[src/rtl/rom_arbiter_pkg.sv]
// Shared audio constants for the song ROM and its clients, plus small
// arbitration helpers reused by the ROM arbiter and later mixers.
package rom_arbiter_pkg;

    localparam int ROM_ADDR_WIDTH   = 8;
    localparam int ROM_DATA_WIDTH   = 16;
    localparam int ROM_READ_LATENCY = 1;
    localparam int NUM_VOICES       = 4;

    // Stage index of the output register: issue (0), ROM wait stage(s), output.
    localparam int PIPE_LAST = ROM_READ_LATENCY + 1;

    function automatic int wrap_inc(input int idx, input int n);
        return (idx == n - 1) ? 0 : idx + 1;
    endfunction

endpackage

[src/rtl/rom_arbiter_if.sv]
// Client/ROM bus of the ROM arbiter: per-port requests and returns on one
// side, the shared synchronous ROM on the other.
interface rom_arbiter_if
    import rom_arbiter_pkg::*;
#(
    parameter int NUM_PORTS  = NUM_VOICES,
    parameter int ADDR_WIDTH = ROM_ADDR_WIDTH,
    parameter int DATA_WIDTH = ROM_DATA_WIDTH
);
    logic [NUM_PORTS-1:0]            i_req;
    logic [NUM_PORTS*ADDR_WIDTH-1:0] i_addr;
    logic [NUM_PORTS-1:0]            o_gnt;
    logic [NUM_PORTS-1:0]            o_valid;
    logic [DATA_WIDTH-1:0]           o_data;
    logic [ADDR_WIDTH-1:0]           o_rom_addr;
    logic [DATA_WIDTH-1:0]           i_rom_data;

    modport slave (
        input  i_req, i_addr, i_rom_data,
        output o_gnt, o_valid, o_data, o_rom_addr
    );

    modport master (
        output i_req, i_addr, i_rom_data,
        input  o_gnt, o_valid, o_data, o_rom_addr
    );

endinterface

[src/rtl/rr_priority_picker.sv]
// Combinational round-robin picker: first eligible requester at or after
// rr_ptr, wrapping, returned as one-hot, index and an any flag.
module rr_priority_picker #(
    parameter int N     = 4,
    parameter int PTR_W = (N > 1) ? $clog2(N) : 1
) (
    input  logic [N-1:0]     eligible,
    input  logic [PTR_W-1:0] rr_ptr,
    output logic [N-1:0]     winner,
    output logic [PTR_W-1:0] winner_idx,
    output logic             any
);

    always_comb begin
        int k;
        k          = 0;
        winner     = '0;
        winner_idx = '0;
        any        = 1'b0;
        for (int i = 0; i < N; i++) begin
            k = int'(rr_ptr) + i;
            if (k >= N) k = k - N;
            if (!any && eligible[k]) begin
                any        = 1'b1;
                winner[k]  = 1'b1;
                winner_idx = PTR_W'(k);
            end
        end
    end

endmodule

[src/rtl/rom_arbiter.sv]
// Round-robin arbiter sharing one synchronous song ROM among NUM_PORTS clients,
// one read issued per cycle and each word returned with a tagged valid pulse.
module rom_arbiter
    import rom_arbiter_pkg::*;
#(
    parameter int NUM_PORTS  = NUM_VOICES,
    parameter int ADDR_WIDTH = ROM_ADDR_WIDTH,
    parameter int DATA_WIDTH = ROM_DATA_WIDTH
) (
    input  logic        i_clk,
    input  logic        i_rst,
    rom_arbiter_if.slave bus
);

    localparam int PTR_W = $clog2(NUM_PORTS);

    logic [NUM_PORTS-1:0]                pending;
    logic [NUM_PORTS-1:0]                eligible;
    logic [NUM_PORTS-1:0]                win_oh;
    logic [PTR_W-1:0]                    win_idx;
    logic                                win_any;
    logic [PTR_W-1:0]                    rr_ptr;
    logic [PIPE_LAST:0]                  vld_pipe;
    logic [PIPE_LAST:0][NUM_PORTS-1:0]   tag_pipe;
    logic [ADDR_WIDTH-1:0]               rom_addr;
    logic [DATA_WIDTH-1:0]               data;
    logic [NUM_PORTS-1:0]                valid_now;

    // A port stays ineligible through its own valid cycle, so a request held
    // one cycle late by a registered client cannot cause a duplicate read.
    assign eligible  = bus.i_req & ~pending;
    assign valid_now = vld_pipe[PIPE_LAST] ? tag_pipe[PIPE_LAST] : '0;

    rr_priority_picker #(
        .N     (NUM_PORTS),
        .PTR_W (PTR_W)
    ) u_picker (
        .eligible   (eligible),
        .rr_ptr     (rr_ptr),
        .winner     (win_oh),
        .winner_idx (win_idx),
        .any        (win_any)
    );

    always_ff @(posedge i_clk) begin
        if (i_rst) begin
            vld_pipe <= '0;
            tag_pipe <= '0;
            rom_addr <= '0;
            data     <= '0;
            pending  <= '0;
            rr_ptr   <= '0;
        end else begin
            vld_pipe <= {vld_pipe[PIPE_LAST-1:0], win_any};
            tag_pipe <= {tag_pipe[PIPE_LAST-1:0], win_oh};
            rom_addr <= win_any ? bus.i_addr[win_idx*ADDR_WIDTH +: ADDR_WIDTH] : '0;
            if (vld_pipe[PIPE_LAST-1]) data <= bus.i_rom_data;
            pending  <= (pending | win_oh) & ~valid_now;
            if (win_any) rr_ptr <= PTR_W'(wrap_inc(int'(win_idx), NUM_PORTS));
        end
    end

    assign bus.o_gnt      = vld_pipe[0] ? tag_pipe[0] : '0;
    assign bus.o_valid    = valid_now;
    assign bus.o_data     = data;
    assign bus.o_rom_addr = rom_addr;

endmodule

[src/flat_wrapper.sv]
// flat-port wrapper written by rule: the top's interface ports become plain ports
module rom_arbiter_flat import rom_arbiter_pkg::*;
#(
    parameter int NUM_PORTS  = NUM_VOICES,
    parameter int ADDR_WIDTH = ROM_ADDR_WIDTH,
    parameter int DATA_WIDTH = ROM_DATA_WIDTH
)
  (i_clk, i_rst, bus_i_req, bus_i_addr, bus_i_rom_data, bus_o_gnt, bus_o_valid, bus_o_data, bus_o_rom_addr);
  rom_arbiter_if #(.NUM_PORTS(NUM_PORTS), .ADDR_WIDTH(ADDR_WIDTH), .DATA_WIDTH(DATA_WIDTH)) bus_i ();
  input  logic i_clk;
  input  logic i_rst;
  input wire logic [$bits(bus_i.i_req)-1:0] bus_i_req;
  input wire logic [$bits(bus_i.i_addr)-1:0] bus_i_addr;
  input wire logic [$bits(bus_i.i_rom_data)-1:0] bus_i_rom_data;
  output wire logic [$bits(bus_i.o_gnt)-1:0] bus_o_gnt;
  output wire logic [$bits(bus_i.o_valid)-1:0] bus_o_valid;
  output wire logic [$bits(bus_i.o_data)-1:0] bus_o_data;
  output wire logic [$bits(bus_i.o_rom_addr)-1:0] bus_o_rom_addr;
  assign bus_i.i_req = bus_i_req;
  assign bus_i.i_addr = bus_i_addr;
  assign bus_i.i_rom_data = bus_i_rom_data;
  assign bus_o_gnt = bus_i.o_gnt;
  assign bus_o_valid = bus_i.o_valid;
  assign bus_o_data = bus_i.o_data;
  assign bus_o_rom_addr = bus_i.o_rom_addr;
  rom_arbiter #(.NUM_PORTS(NUM_PORTS), .ADDR_WIDTH(ADDR_WIDTH), .DATA_WIDTH(DATA_WIDTH)) u_core (.i_clk(i_clk), .i_rst(i_rst), .bus(bus_i));
endmodule
[config.mk]
export PLATFORM = ihp-sg13g2
export DESIGN_NAME = rom_arbiter_flat
export DESIGN_NICKNAME = d
export VERILOG_FILES = /design/src/rtl/rom_arbiter_pkg.sv /design/src/rtl/rom_arbiter_if.sv /design/src/rtl/rr_priority_picker.sv /design/src/rtl/rom_arbiter.sv /design/src/flat_wrapper.sv
export SDC_FILE = /design/constraint.sdc
export NUM_CORES = 1
export LEC_CHECK = 0
export BUFFER_PORTS_ARGS = -buffer_cell sg13g2_buf_4
export CAP_MARGIN = 20
export CORE_AREA = 20 20 131 161
export CTS_BUF_LIST = sg13g2_buf_2
export DETAILED_ROUTE_END_ITERATION = 16
export DIE_AREA = 0 0 151 181
export HOLD_SLACK_MARGIN = 0.06
export PLACE_DENSITY = 0.53
export SLEW_MARGIN = 20
export SYNTH_ARGS = -nofsm -noshare
export SYNTH_HDL_FRONTEND = slang
export SYNTH_SLANG_ARGS = --single-unit
export TNS_END_PERCENT = 1
[constraint.sdc]
create_clock -name i_clk -period 1.2 [get_ports i_clk]
set_input_delay 0.18 -clock i_clk [delete_from_list [all_inputs] [get_ports i_clk]]
set_output_delay 0.18 -clock i_clk [all_outputs]
set_load 0.005 [all_outputs]
==> results of run 1 <==
-- power by group through the flow --
stage | Combinational, µW | Clock [µW] | Sequential (µW)
floorplan | 426 | 0 | 2260
global placement | 701 | 0 | 2280
detailed placement | 708 | 0 | 2280
CTS | 722 | 525 | 2230
global route | 815 | 581 | 2240
finish | 754 | 491 | 2240
-- worst max-delay path: cells and delay by family, from the launching register on --
family | cells | cell delay, ns
AO/OA/AOI/OAI | 2 | 0.21
buffers and inverters | 2 | 0.25
flip-flops | 1 | 0.21
multiplexers | 1 | 0.22
AND/OR/NAND/NOR | 2 | 0.16
-- through the flow --
| step | utilization (%) | setup TNS, ns |
|---|---|---|
| after global placement | 36.0 | -0.995 |
| after detailed placement | 36.0 | -0.998 |
| after floorplan | - | -0.175 |
| after global routing | 38.4 | 0 |
| final | 38.4 | 0 |
| after CTS | 37.0 | 0 |
-- what timing repair did --
item	4_1_cts	5_1_grt
setup buffers	1	1
resized for setup	2	6
hold endpoints to repair	4	11
pin swaps	1	2
hold buffers	2	11
setup endpoints to repair	9	9
-- routing by layer --
metal / wire, µm / share of wire, %
Metal4: 75 / 0.88
Metal5: 0 / 0
Metal3: 3450 / 40
Metal2: 5000 / 59
-- cells in the mapped netlist (all sizes together) (2+ instances only) --
cell    number
a21oi       19
mux4         8
a21o         2
nor2         5
and2         8
nand2b      21
nand2       18
nor3         4
nor2b       24
dfrbpq      45
inv          5
a22oi        3
buf         11
o21ai        7
a221oi       4
or2          2
-- sequential cells by signal, summed over array words and instances (netlist names) --
register               flops
u_core.bus.o_data         16
u_core.pending             4
u_core.tag_pipe           12
u_core.bus.o_rom_addr      8
u_core.rr_ptr              2
u_core.vld_pipe            3
-- cell families after synthesis --
logic type | share of synthesized area (%)
other | 0.194
AOI/OAI and AO/OA | 9.41
muxes | 8.15
and+or+nand+nor | 19.5
buffers and inverters | 3.83
DFF | 59.0
-- area by class of cell --
type                    instances  area [µm²]
clock buffers                   9        81.6
clock inverters                 3        16.3
flip-flops and latches         45        2210
tie cells                      45         327
fillers                       961        9260
inverters                       5        29.0
repair buffers                126        1710
multi-input cells             127        1390
-- how the worst max path moves through the flow --
| stage | from | end | slack [ns] | depth (start not counted) |
|---|---|---|---|---|
| detailed placement | bus_i_req[1] | u_core.bus.o_rom_addr[5] | -0.12 | 7 |
| global placement | bus_i_req[1] | u_core.bus.o_rom_addr[6] | -0.12 | 7 |
| CTS | u_core.pending[2] | u_core.bus.o_rom_addr[1] | 0.02 | 7 |
| global route | u_core.pending[0] | u_core.bus.o_rom_addr[5] | 0.001 | 7 |
| finish | u_core.pending[0] | u_core.bus.o_rom_addr[5] | 0.06 | 7 |
| floorplan | bus_i_req[1] | u_core.bus.o_rom_addr[1] | -0.02 | 6 |
==> impl_results.html, run 1 <==
<table>
<tr><th>Metric</th><th>Value</th></tr>
<tr><th colspan="2">Floorplanning</th></tr>
<tr><td>Total I/O pin count</td><td>86</td></tr>
<tr><td>Area of the die</td><td>27300 µm²</td></tr>
<tr><td>Initial cell density of the core</td><td>24.9%</td></tr>
<tr><td>Number of well-tap cells placed</td><td>0</td></tr>
<tr><td>Vertical extent of the die</td><td>181 µm</td></tr>
<tr><td>Area of the core</td><td>15000 µm²</td></tr>
<tr><td>Die W</td><td>151 µm</td></tr>
<tr><td>Floorplan row count</td><td>36</td></tr>
<tr><th colspan="2">Clocking</th></tr>
<tr><td>CTS tree</td><td>built</td></tr>
<tr><td>Clock latency on the worst-skew pair</td><td>0.27 ns</td></tr>
<tr><td>CTS H-tree depth</td><td>3</td></tr>
<tr><td>CTS Root Buffer Type</td><td>sg13g2_buf_2</td></tr>
<tr><td>Buffers from clock root to sink, at most</td><td>2</td></tr>
<tr><td>Number of sinks on the clock net</td><td>45</td></tr>
<tr><td>CTS clk-pin slew, worst paths</td><td>0.07 ns</td></tr>
<tr><td>Total CTS buffers</td><td>9</td></tr>
<tr><th colspan="2">STA</th></tr>
<tr><td>Worst setup skew after layout</td><td>0.0110 ns</td></tr>
<tr><td>Post-route clock period utilization</td><td>95.4%</td></tr>
<tr><td>Final setup violating endpoints</td><td>0</td></tr>
<tr><td>Slew at the pin closest to its max-slew limit</td><td>0.187 ns</td></tr>
<tr><td>Slew Limit Headroom</td><td>92.6%</td></tr>
<tr><td>Min Hold Slack</td><td>0.0882 ns</td></tr>
<tr><td>Final WS setup</td><td>0.0553 ns</td></tr>
<tr><td>Max-fanout violation count</td><td>0</td></tr>
<tr><td>Total count of max-transition violations in the final report</td><td>0</td></tr>
<tr><td>Fmax achieved</td><td>0.874 GHz</td></tr>
<tr><td>Minimum clock period after layout</td><td>1.14 ns</td></tr>
<tr><td>RSZ-0062 raised after global routing</td><td>no</td></tr>
<tr><td>Final-report hold violation count</td><td>0</td></tr>
<tr><th colspan="2">Route</th></tr>
<tr><td>Total detailed-routing wirelength</td><td>8530 µm</td></tr>
<tr><td>Antenna Nets Post-Route</td><td>0</td></tr>
<tr><td>Final routed wire length divided by cell count</td><td>23.7 µm</td></tr>
<tr><td>Detailed Routing Iterations Pass 1</td><td>4</td></tr>
<tr><td>Number of DRC markers after the initial detailed-route iteration</td><td>34</td></tr>
<tr><td>Number of DRC violations after detailed routing</td><td>0</td></tr>
<tr><td>Mean number of vias per cell</td><td>4.54</td></tr>
<tr><td>Routed via count</td><td>1634</td></tr>
<tr><th colspan="2">Power</th></tr>
<tr><td>Leakage power figure</td><td>0.613 µW</td></tr>
<tr><td>Pwr Density</td><td>604 nW/µm²</td></tr>
<tr><td>Clock network fraction of total power</td><td>14.1%</td></tr>
<tr><td>Fraction of power consumed by sequential logic</td><td>64.3%</td></tr>
<tr><td>Internal power consumption</td><td>2850 µW</td></tr>
<tr><td>Overall power after layout</td><td>3480 µW</td></tr>
<tr><td>VDD IR-drop max</td><td>3060 µV</td></tr>
<tr><td>Switching power share of the total</td><td>18.3%</td></tr>
<tr><td>Share of power burned in combinational logic</td><td>21.6%</td></tr>
<tr><td>Switching power</td><td>639 µW</td></tr>
<tr><th colspan="2">Cells and area</th></tr>
<tr><td>Post-layout net count</td><td>413</td></tr>
<tr><td>Number of antenna repair diodes</td><td>0</td></tr>
<tr><td>Top library cells by usage in the layout, fill and taps aside</td><td>sg13g2_buf_4 (86), sg13g2_tiehi (45), sg13g2_dfrbpq_1 (42)</td></tr>
<tr><td>Layout overhead on the synthesized area</td><td>54.1%</td></tr>
<tr><td>Layout Cells excl Fill</td><td>360</td></tr>
<tr><td>Final design area excluding fillers</td><td>5760 µm²</td></tr>
<tr><td>Ratio of cells with drive above 1 in the final layout</td><td>29.7%</td></tr>
<tr><td>Most frequent standard cell in the layout excluding fill and tap cells</td><td>sg13g2_buf_4</td></tr>
<tr><th colspan="2">Synth</th></tr>
<tr><td>Mean instance size in the synthesized netlist</td><td>19.8 µm²</td></tr>
<tr><td>Part of the Yosys area used for sequential elements</td><td>59.0%</td></tr>
<tr><td>Cells after Synth</td><td>189</td></tr>
<tr><td>Largest cells by area after synthesis</td><td>sg13g2_dfrbpq_1 (59%), sg13g2_mux4_1 (8.2%), sg13g2_nor2b_1 (5.6%)</td></tr>
<tr><td>Post-synthesis cell type count</td><td>23</td></tr>
<tr><td>Register bit total from synthesis</td><td>45</td></tr>
<tr><td>Primary FF master, synth</td><td>sg13g2_dfrbpq_1</td></tr>
<tr><td>Yosys Warn Count</td><td>1</td></tr>
<tr><td>Library cell with the largest summed area after synthesis</td><td>sg13g2_dfrbpq_1</td></tr>
<tr><td>Share of Yosys cell area claimed by the top area cell type</td><td>59.0%</td></tr>
<tr><td>Area of the mapped netlist</td><td>3740 µm²</td></tr>
<tr><th colspan="2">Worst setup path</th></tr>
<tr><td>Largest incremental delay on the critical path</td><td>0.22 ns</td></tr>
<tr><td>Critical Path Slowest Stage Cell</td><td>sg13g2_mux4_1</td></tr>
<tr><td>Setup CP Type</td><td>reg2reg</td></tr>
<tr><td>Type of element capturing the critical path</td><td>flop</td></tr>
<tr><td>Depth of the worst register-to-register path</td><td>7</td></tr>
<tr><td>Worst R2R Setup Slack</td><td>0.06 ns</td></tr>
<tr><td>Crit-path cells</td><td>nand2b_1, o21ai_1, a221oi_1, buf_2, buf_4, mux4_1, nor2b_1</td></tr>
<tr><td>Worst flop-to-flop path endpoint</td><td>u_core.bus.o_rom_addr[5]</td></tr>
<tr><td>Arrival time of the worst setup path</td><td>1.31 ns</td></tr>
<tr><td>Worst Path Max Fanout</td><td>3</td></tr>
<tr><td>Data required time at the worst endpoint</td><td>1.37 ns</td></tr>
<tr><td>Startpoint class of the critical path</td><td>flop</td></tr>
<tr><td>Worst reg2reg startpoint</td><td>u_core.pending[0]</td></tr>
<tr><th colspan="2">Global route</th></tr>
<tr><td>Global-route wire length before repair</td><td>12600 µm</td></tr>
<tr><td>Number of antenna violations at the first check in global routing</td><td>0</td></tr>
<tr><td>Metal4 track demand over resource</td><td>0%</td></tr>
<tr><td>Metal2 GRT Util</td><td>11.4%</td></tr>
<tr><td>Largest net degree at the start of global routing</td><td>9</td></tr>
<tr><td>GR Util All Layers</td><td>4.39%</td></tr>
<tr><td>Global route total overflow</td><td>0</td></tr>
<tr><td>Grt Metal3 use</td><td>6.57%</td></tr>
<tr><td>Via count of the first global-routing pass</td><td>1766</td></tr>
<tr><td>Busiest layer in global routing</td><td>Metal2</td></tr>
<tr><th colspan="2">Hold path</th></tr>
<tr><td>Path class of the lowest-slack min-delay path</td><td>in2reg</td></tr>
<tr><td>Sink of the worst hold path</td><td>u_core.bus.o_data[12]</td></tr>
<tr><td>Number of cells on the worst hold path</td><td>3</td></tr>
<tr><td>Hold path start</td><td>bus_i_rom_data[12]</td></tr>
<tr><th colspan="2">Placed design</th></tr>
<tr><td>Area after DPL</td><td>5410 µm²</td></tr>
<tr><td>Post-DP HPWL</td><td>7040 µm</td></tr>
<tr><td>Minimum setup slack after placement</td><td>-0.116 ns</td></tr>
<tr><td>Weighted congestion reported at the end of routability-driven placement</td><td>0.533</td></tr>
<tr><td>Input/output buffers</td><td>85</td></tr>
<tr><td>Placed cell count</td><td>333</td></tr>
<tr><th colspan="2">Run</th></tr>
<tr><td>Reported max-cap violation count</td><td>0</td></tr>
<tr><th colspan="2">Run status</th></tr>
<tr><td>Status</td><td>finished, final reports clean</td></tr>
</table>
Note: power is estimated with default switching activity, not from simulation.
==> run 2: changes to the inputs <==
Settings changed: CORE_AREA 20 20 131 161 to 20 20 102 125, DIE_AREA 0 0 151 181 to 0 0 122 145, PLACE_DENSITY 0.53 to 0.84.
==> impl_results.html, run 2 (synthesis results as in run 1) <==
<table>
<tr><th>Metric</th><th>Value</th></tr>
<tr><th colspan="2">Worst setup path</th></tr>
<tr><td>Worst reg2reg startpoint</td><td>u_core.pending[0] (unchanged)</td></tr>
<tr><td>Crit-path cells</td><td>nand2b_2, o21ai_1, a221oi_1, buf_2, buf_8, mux4_1, nor2b_1 (was nand2b_1, o21ai_1, a221oi_1, buf_2, buf_4, mux4_1, nor2b_1)</td></tr>
<tr><td>Total number of cells along the worst setup path</td><td>7 (unchanged)</td></tr>
<tr><td>Critical Path Slowest Stage Cell</td><td>sg13g2_mux4_1 (unchanged)</td></tr>
<tr><td>Worst R2R Setup Slack</td><td>0.01 ns (was 0.06 ns)</td></tr>
<tr><td>Arrival time of the worst setup path</td><td>1.33 ns (was 1.31 ns)</td></tr>
<tr><td>Startpoint class of the critical path</td><td>flop (unchanged)</td></tr>
<tr><td>Data required time at the worst endpoint</td><td>1.34 ns (was 1.37 ns)</td></tr>
<tr><td>Worst flop-to-flop path endpoint</td><td>u_core.bus.o_rom_addr[1] (was u_core.bus.o_rom_addr[5])</td></tr>
<tr><td>Worst Path Max Fanout</td><td>7 (was 3)</td></tr>
<tr><td>Launch point of the worst path</td><td>u_core.pending[0] (unchanged)</td></tr>
<tr><td>CP top delay family</td><td>buffers and inverters (unchanged)</td></tr>
<tr><td>Number of buffer and inverter instances along the worst setup path</td><td>2 (unchanged)</td></tr>
<tr><td>Setup CP Type</td><td>reg2reg (unchanged)</td></tr>
<tr><td>Largest incremental delay on the critical path</td><td>0.22 ns (about the same)</td></tr>
<tr><td>Termination of the worst setup path</td><td>u_core.bus.o_rom_addr[1] (was u_core.bus.o_rom_addr[5])</td></tr>
<tr><td>Type of element capturing the critical path</td><td>flop (unchanged)</td></tr>
<tr><td>Depth of the worst register-to-register path</td><td>7 (unchanged)</td></tr>
<tr><th colspan="2">STA</th></tr>
<tr><td>Fmax achieved</td><td>0.843 GHz (was 0.874 GHz)</td></tr>
<tr><td>Slew Limit Headroom</td><td>88.4% (was 92.6%)</td></tr>
<tr><td>Final setup violating endpoints</td><td>0 (unchanged)</td></tr>
<tr><td>Final-report hold violation count</td><td>0 (unchanged)</td></tr>
<tr><td>Total count of max-transition violations in the final report</td><td>0 (unchanged)</td></tr>
<tr><td>Worst setup skew after layout</td><td>0.0108 ns (was 0.0110 ns)</td></tr>
<tr><td>Final WS setup</td><td>0.0142 ns (was 0.0553 ns)</td></tr>
<tr><td>Post-route clock period utilization</td><td>98.8% (was 95.4%)</td></tr>
<tr><td>Slew at the pin closest to its max-slew limit</td><td>0.291 ns (was 0.187 ns)</td></tr>
<tr><td>RSZ-0062 raised after global routing</td><td>yes (was no)</td></tr>
<tr><td>Min Hold Slack</td><td>0.0920 ns (was 0.0882 ns)</td></tr>
<tr><td>Max-fanout violation count</td><td>0 (unchanged)</td></tr>
<tr><td>Minimum clock period after layout</td><td>1.19 ns (was 1.14 ns)</td></tr>
<tr><th colspan="2">Global route</th></tr>
<tr><td>Global-route wire length before repair</td><td>12000 µm (was 12600 µm)</td></tr>
<tr><td>Via count of the first global-routing pass</td><td>1757 (was 1766)</td></tr>
<tr><td>GR Util All Layers</td><td>6.37% (was 4.39%)</td></tr>
<tr><td>Largest net degree at the start of global routing</td><td>9 (unchanged)</td></tr>
<tr><td>Number of antenna violations at the first check in global routing</td><td>0 (unchanged)</td></tr>
<tr><td>Global route total overflow</td><td>0 (unchanged)</td></tr>
<tr><th colspan="2">Clocking</th></tr>
<tr><td>Clock latency on the worst-skew pair</td><td>0.26 ns (was 0.27 ns)</td></tr>
<tr><td>CTS clk-pin slew, worst paths</td><td>0.07 ns (about the same)</td></tr>
<tr><td>Total CTS buffers</td><td>9 (unchanged)</td></tr>
<tr><td>Buffers from clock root to sink, at most</td><td>2 (unchanged)</td></tr>
<tr><td>Number of sinks on the clock net</td><td>45 (unchanged)</td></tr>
<tr><td>CTS tree</td><td>built (unchanged)</td></tr>
<tr><td>CTS H-tree depth</td><td>3 (unchanged)</td></tr>
<tr><td>CTS Root Buffer Type</td><td>sg13g2_buf_2 (unchanged)</td></tr>
<tr><th colspan="2">Floorplanning</th></tr>
<tr><td>Vertical extent of the die</td><td>145 µm (was 181 µm)</td></tr>
<tr><td>Area of the die</td><td>17700 µm² (was 27300 µm²)</td></tr>
<tr><td>Area of the core</td><td>8330 µm² (was 15000 µm²)</td></tr>
<tr><td>Total I/O pin count</td><td>86 (unchanged)</td></tr>
<tr><td>Floorplan row count</td><td>27 (was 36)</td></tr>
<tr><td>Number of well-tap cells placed</td><td>0 (unchanged)</td></tr>
<tr><td>Initial cell density of the core</td><td>44.9% (was 24.9%)</td></tr>
<tr><td>Die W</td><td>122 µm (was 151 µm)</td></tr>
<tr><th colspan="2">Route</th></tr>
<tr><td>Final routed wire length divided by cell count</td><td>22.9 µm (was 23.7 µm)</td></tr>
<tr><td>Total detailed-routing wirelength</td><td>7890 µm (was 8530 µm)</td></tr>
<tr><td>Routed via count</td><td>1663 (was 1634)</td></tr>
<tr><td>Number of DRC markers after the initial detailed-route iteration</td><td>93 (was 34)</td></tr>
<tr><td>Metal3 routed wirelength</td><td>3070 µm (was 3450 µm)</td></tr>
<tr><td>Mean number of vias per cell</td><td>4.83 (was 4.54)</td></tr>
<tr><td>Metal4 wire length</td><td>49 µm (was 75 µm)</td></tr>
<tr><td>Number of DRC violations after detailed routing</td><td>0 (unchanged)</td></tr>
<tr><td>DRT Metal2 WL</td><td>4760 µm (was 5000 µm)</td></tr>
<tr><td>Top sig layer</td><td>Metal4 (unchanged)</td></tr>
<tr><td>Antenna Nets Post-Route</td><td>0 (unchanged)</td></tr>
<tr><td>Detailed Routing Iterations Pass 1</td><td>4 (unchanged)</td></tr>
<tr><th colspan="2">Placed design</th></tr>
<tr><td>Minimum setup slack after placement</td><td>-0.0410 ns (was -0.116 ns)</td></tr>
<tr><td>Input/output buffers</td><td>85 (unchanged)</td></tr>
<tr><td>Post-DP HPWL</td><td>6650 µm (was 7040 µm)</td></tr>
<tr><td>Weighted congestion reported at the end of routability-driven placement</td><td>0.544 (was 0.533)</td></tr>
<tr><td>Area after DPL</td><td>5370 µm² (was 5410 µm²)</td></tr>
<tr><td>Placed cell count</td><td>326 (was 333)</td></tr>
<tr><th colspan="2">Hold path</th></tr>
<tr><td>Path class of the lowest-slack min-delay path</td><td>in2reg (unchanged)</td></tr>
<tr><td>Number of cells on the worst hold path</td><td>3 (unchanged)</td></tr>
<tr><th colspan="2">Power</th></tr>
<tr><td>Leakage power figure</td><td>0.215 µW (was 0.613 µW)</td></tr>
<tr><td>VDD IR-drop max</td><td>4980 µV (was 3060 µV)</td></tr>
<tr><td>Pwr Density</td><td>617 nW/µm² (was 604 nW/µm²)</td></tr>
<tr><th colspan="2">Cells and area</th></tr>
<tr><td>Layout Cells excl Fill</td><td>344 (was 360)</td></tr>
<tr><td>Flip-flop count of the largest register, all copies and words added</td><td>16 (unchanged)</td></tr>
<tr><td>Fillers</td><td>411 (was 961)</td></tr>
<tr><td>Post-layout net count</td><td>397 (was 413)</td></tr>
<tr><td>Number of antenna repair diodes</td><td>0 (unchanged)</td></tr>
<tr><td>Layout overhead on the synthesized area</td><td>48.8% (was 54.1%)</td></tr>
<tr><td>Most frequent standard cell in the layout excluding fill and tap cells</td><td>sg13g2_buf_4 (unchanged)</td></tr>
<tr><td>Final design area excluding fillers</td><td>5560 µm² (was 5760 µm²)</td></tr>
<tr><td>Top library cells by usage in the layout, fill and taps aside</td><td>sg13g2_buf_4 (85), sg13g2_tiehi (45), sg13g2_dfrbpq_1 (42) (was sg13g2_buf_4 (86), sg13g2_tiehi (45), sg13g2_dfrbpq_1 (42))</td></tr>
<tr><td>Ratio of cells with drive above 1 in the final layout</td><td>30.8% (was 29.7%)</td></tr>
<tr><th colspan="2">Run status</th></tr>
<tr><td>Status</td><td>finished, final reports clean (unchanged)</td></tr>
<tr><th colspan="2">Run</th></tr>
<tr><td>Reported max-cap violation count</td><td>0 (unchanged)</td></tr>
</table>
## run 2: changes by cell type in the layout (fill, tap and decap cells not counted)
cell                  change
sg13g2_dlygate4sd3_1     -10
sg13g2_buf_8              +1
sg13g2_inv_1              -1
sg13g2_buf_1              -4
sg13g2_inv_2              +1
sg13g2_buf_4              -1
sg13g2_buf_2              -2
## run 2: how the worst min path moves through the flow
stage / startpoint / endpoint
final: bus_i_rom_data[15] / u_core.bus.o_data[15]
after global routing: bus_i_rom_data[15] / u_core.bus.o_data[15]
after CTS: i_rst / u_core.bus.o_data[8]
after detailed placement: u_core.tag_pipe[4] / u_core.tag_pipe[8]
after global placement: u_core.tag_pipe[4] / u_core.tag_pipe[8]
after floorplan: u_core.tag_pipe[6] / u_core.tag_pipe[10]
## run 2: area by class of cell
cell class	instances	area (µm²)	area share, %
clock buffers	9	81.6	1.47
tie cells	45	327	5.87
multi-input cells	127	1390	25.0
repair buffers	110	1510	27.1
flip-flops and latches	45	2210	39.7
clock inverters	3	16.3	0.293
inverters	5	30.8	0.554
## run 2: worst register-to-register path, stage delays in order, from the launching register on
cell and delay [ns]:
sg13g2_dfrbpq_2 0.21, sg13g2_nand2b_2 0.09, sg13g2_o21ai_1 0.06, sg13g2_a221oi_1 0.17
sg13g2_buf_2 0.15, sg13g2_buf_8 0.11, sg13g2_mux4_1 0.22, sg13g2_nor2b_1 0.07
## run 2: repair_timing
item | 4_1_cts | 5_1_grt
setup endpoints to repair | 0 | 8
hold buffers | 0 | 3
setup buffers | 0 | 3
endpoints found under the hold margin | 0 | 4
gates resized for setup | 0 | 6
## run 2: metrics by stage
| step | util, % | total power [µW] | TNS [ns] |
|---|---|---|---|
| finish | 66.8 | 3430 | 0 |
| global route | 66.8 | 3570 | -0.184 |
| CTS | 65.6 | 3420 | 0 |
| detailed placement | 64.5 | 2980 | -0.189 |
| global placement | 64.5 | 2950 | -0.0145 |
| floorplan | - | 2690 | -0.175 |
## run 2: layer usage
layer / vias to the layer above / global-route usage [%]
Metal1: 944 / -
Metal4: 0 / 0
Metal3: 12 / 8.66
Metal5: - / 0
Metal2: 707 / 17.7
## run 2: report_power, final
group,total [µW],internal (µW),switching [µW]
Sequential,2240,2190,48.9
Combinational,727,480,247
Clock,464,156,308
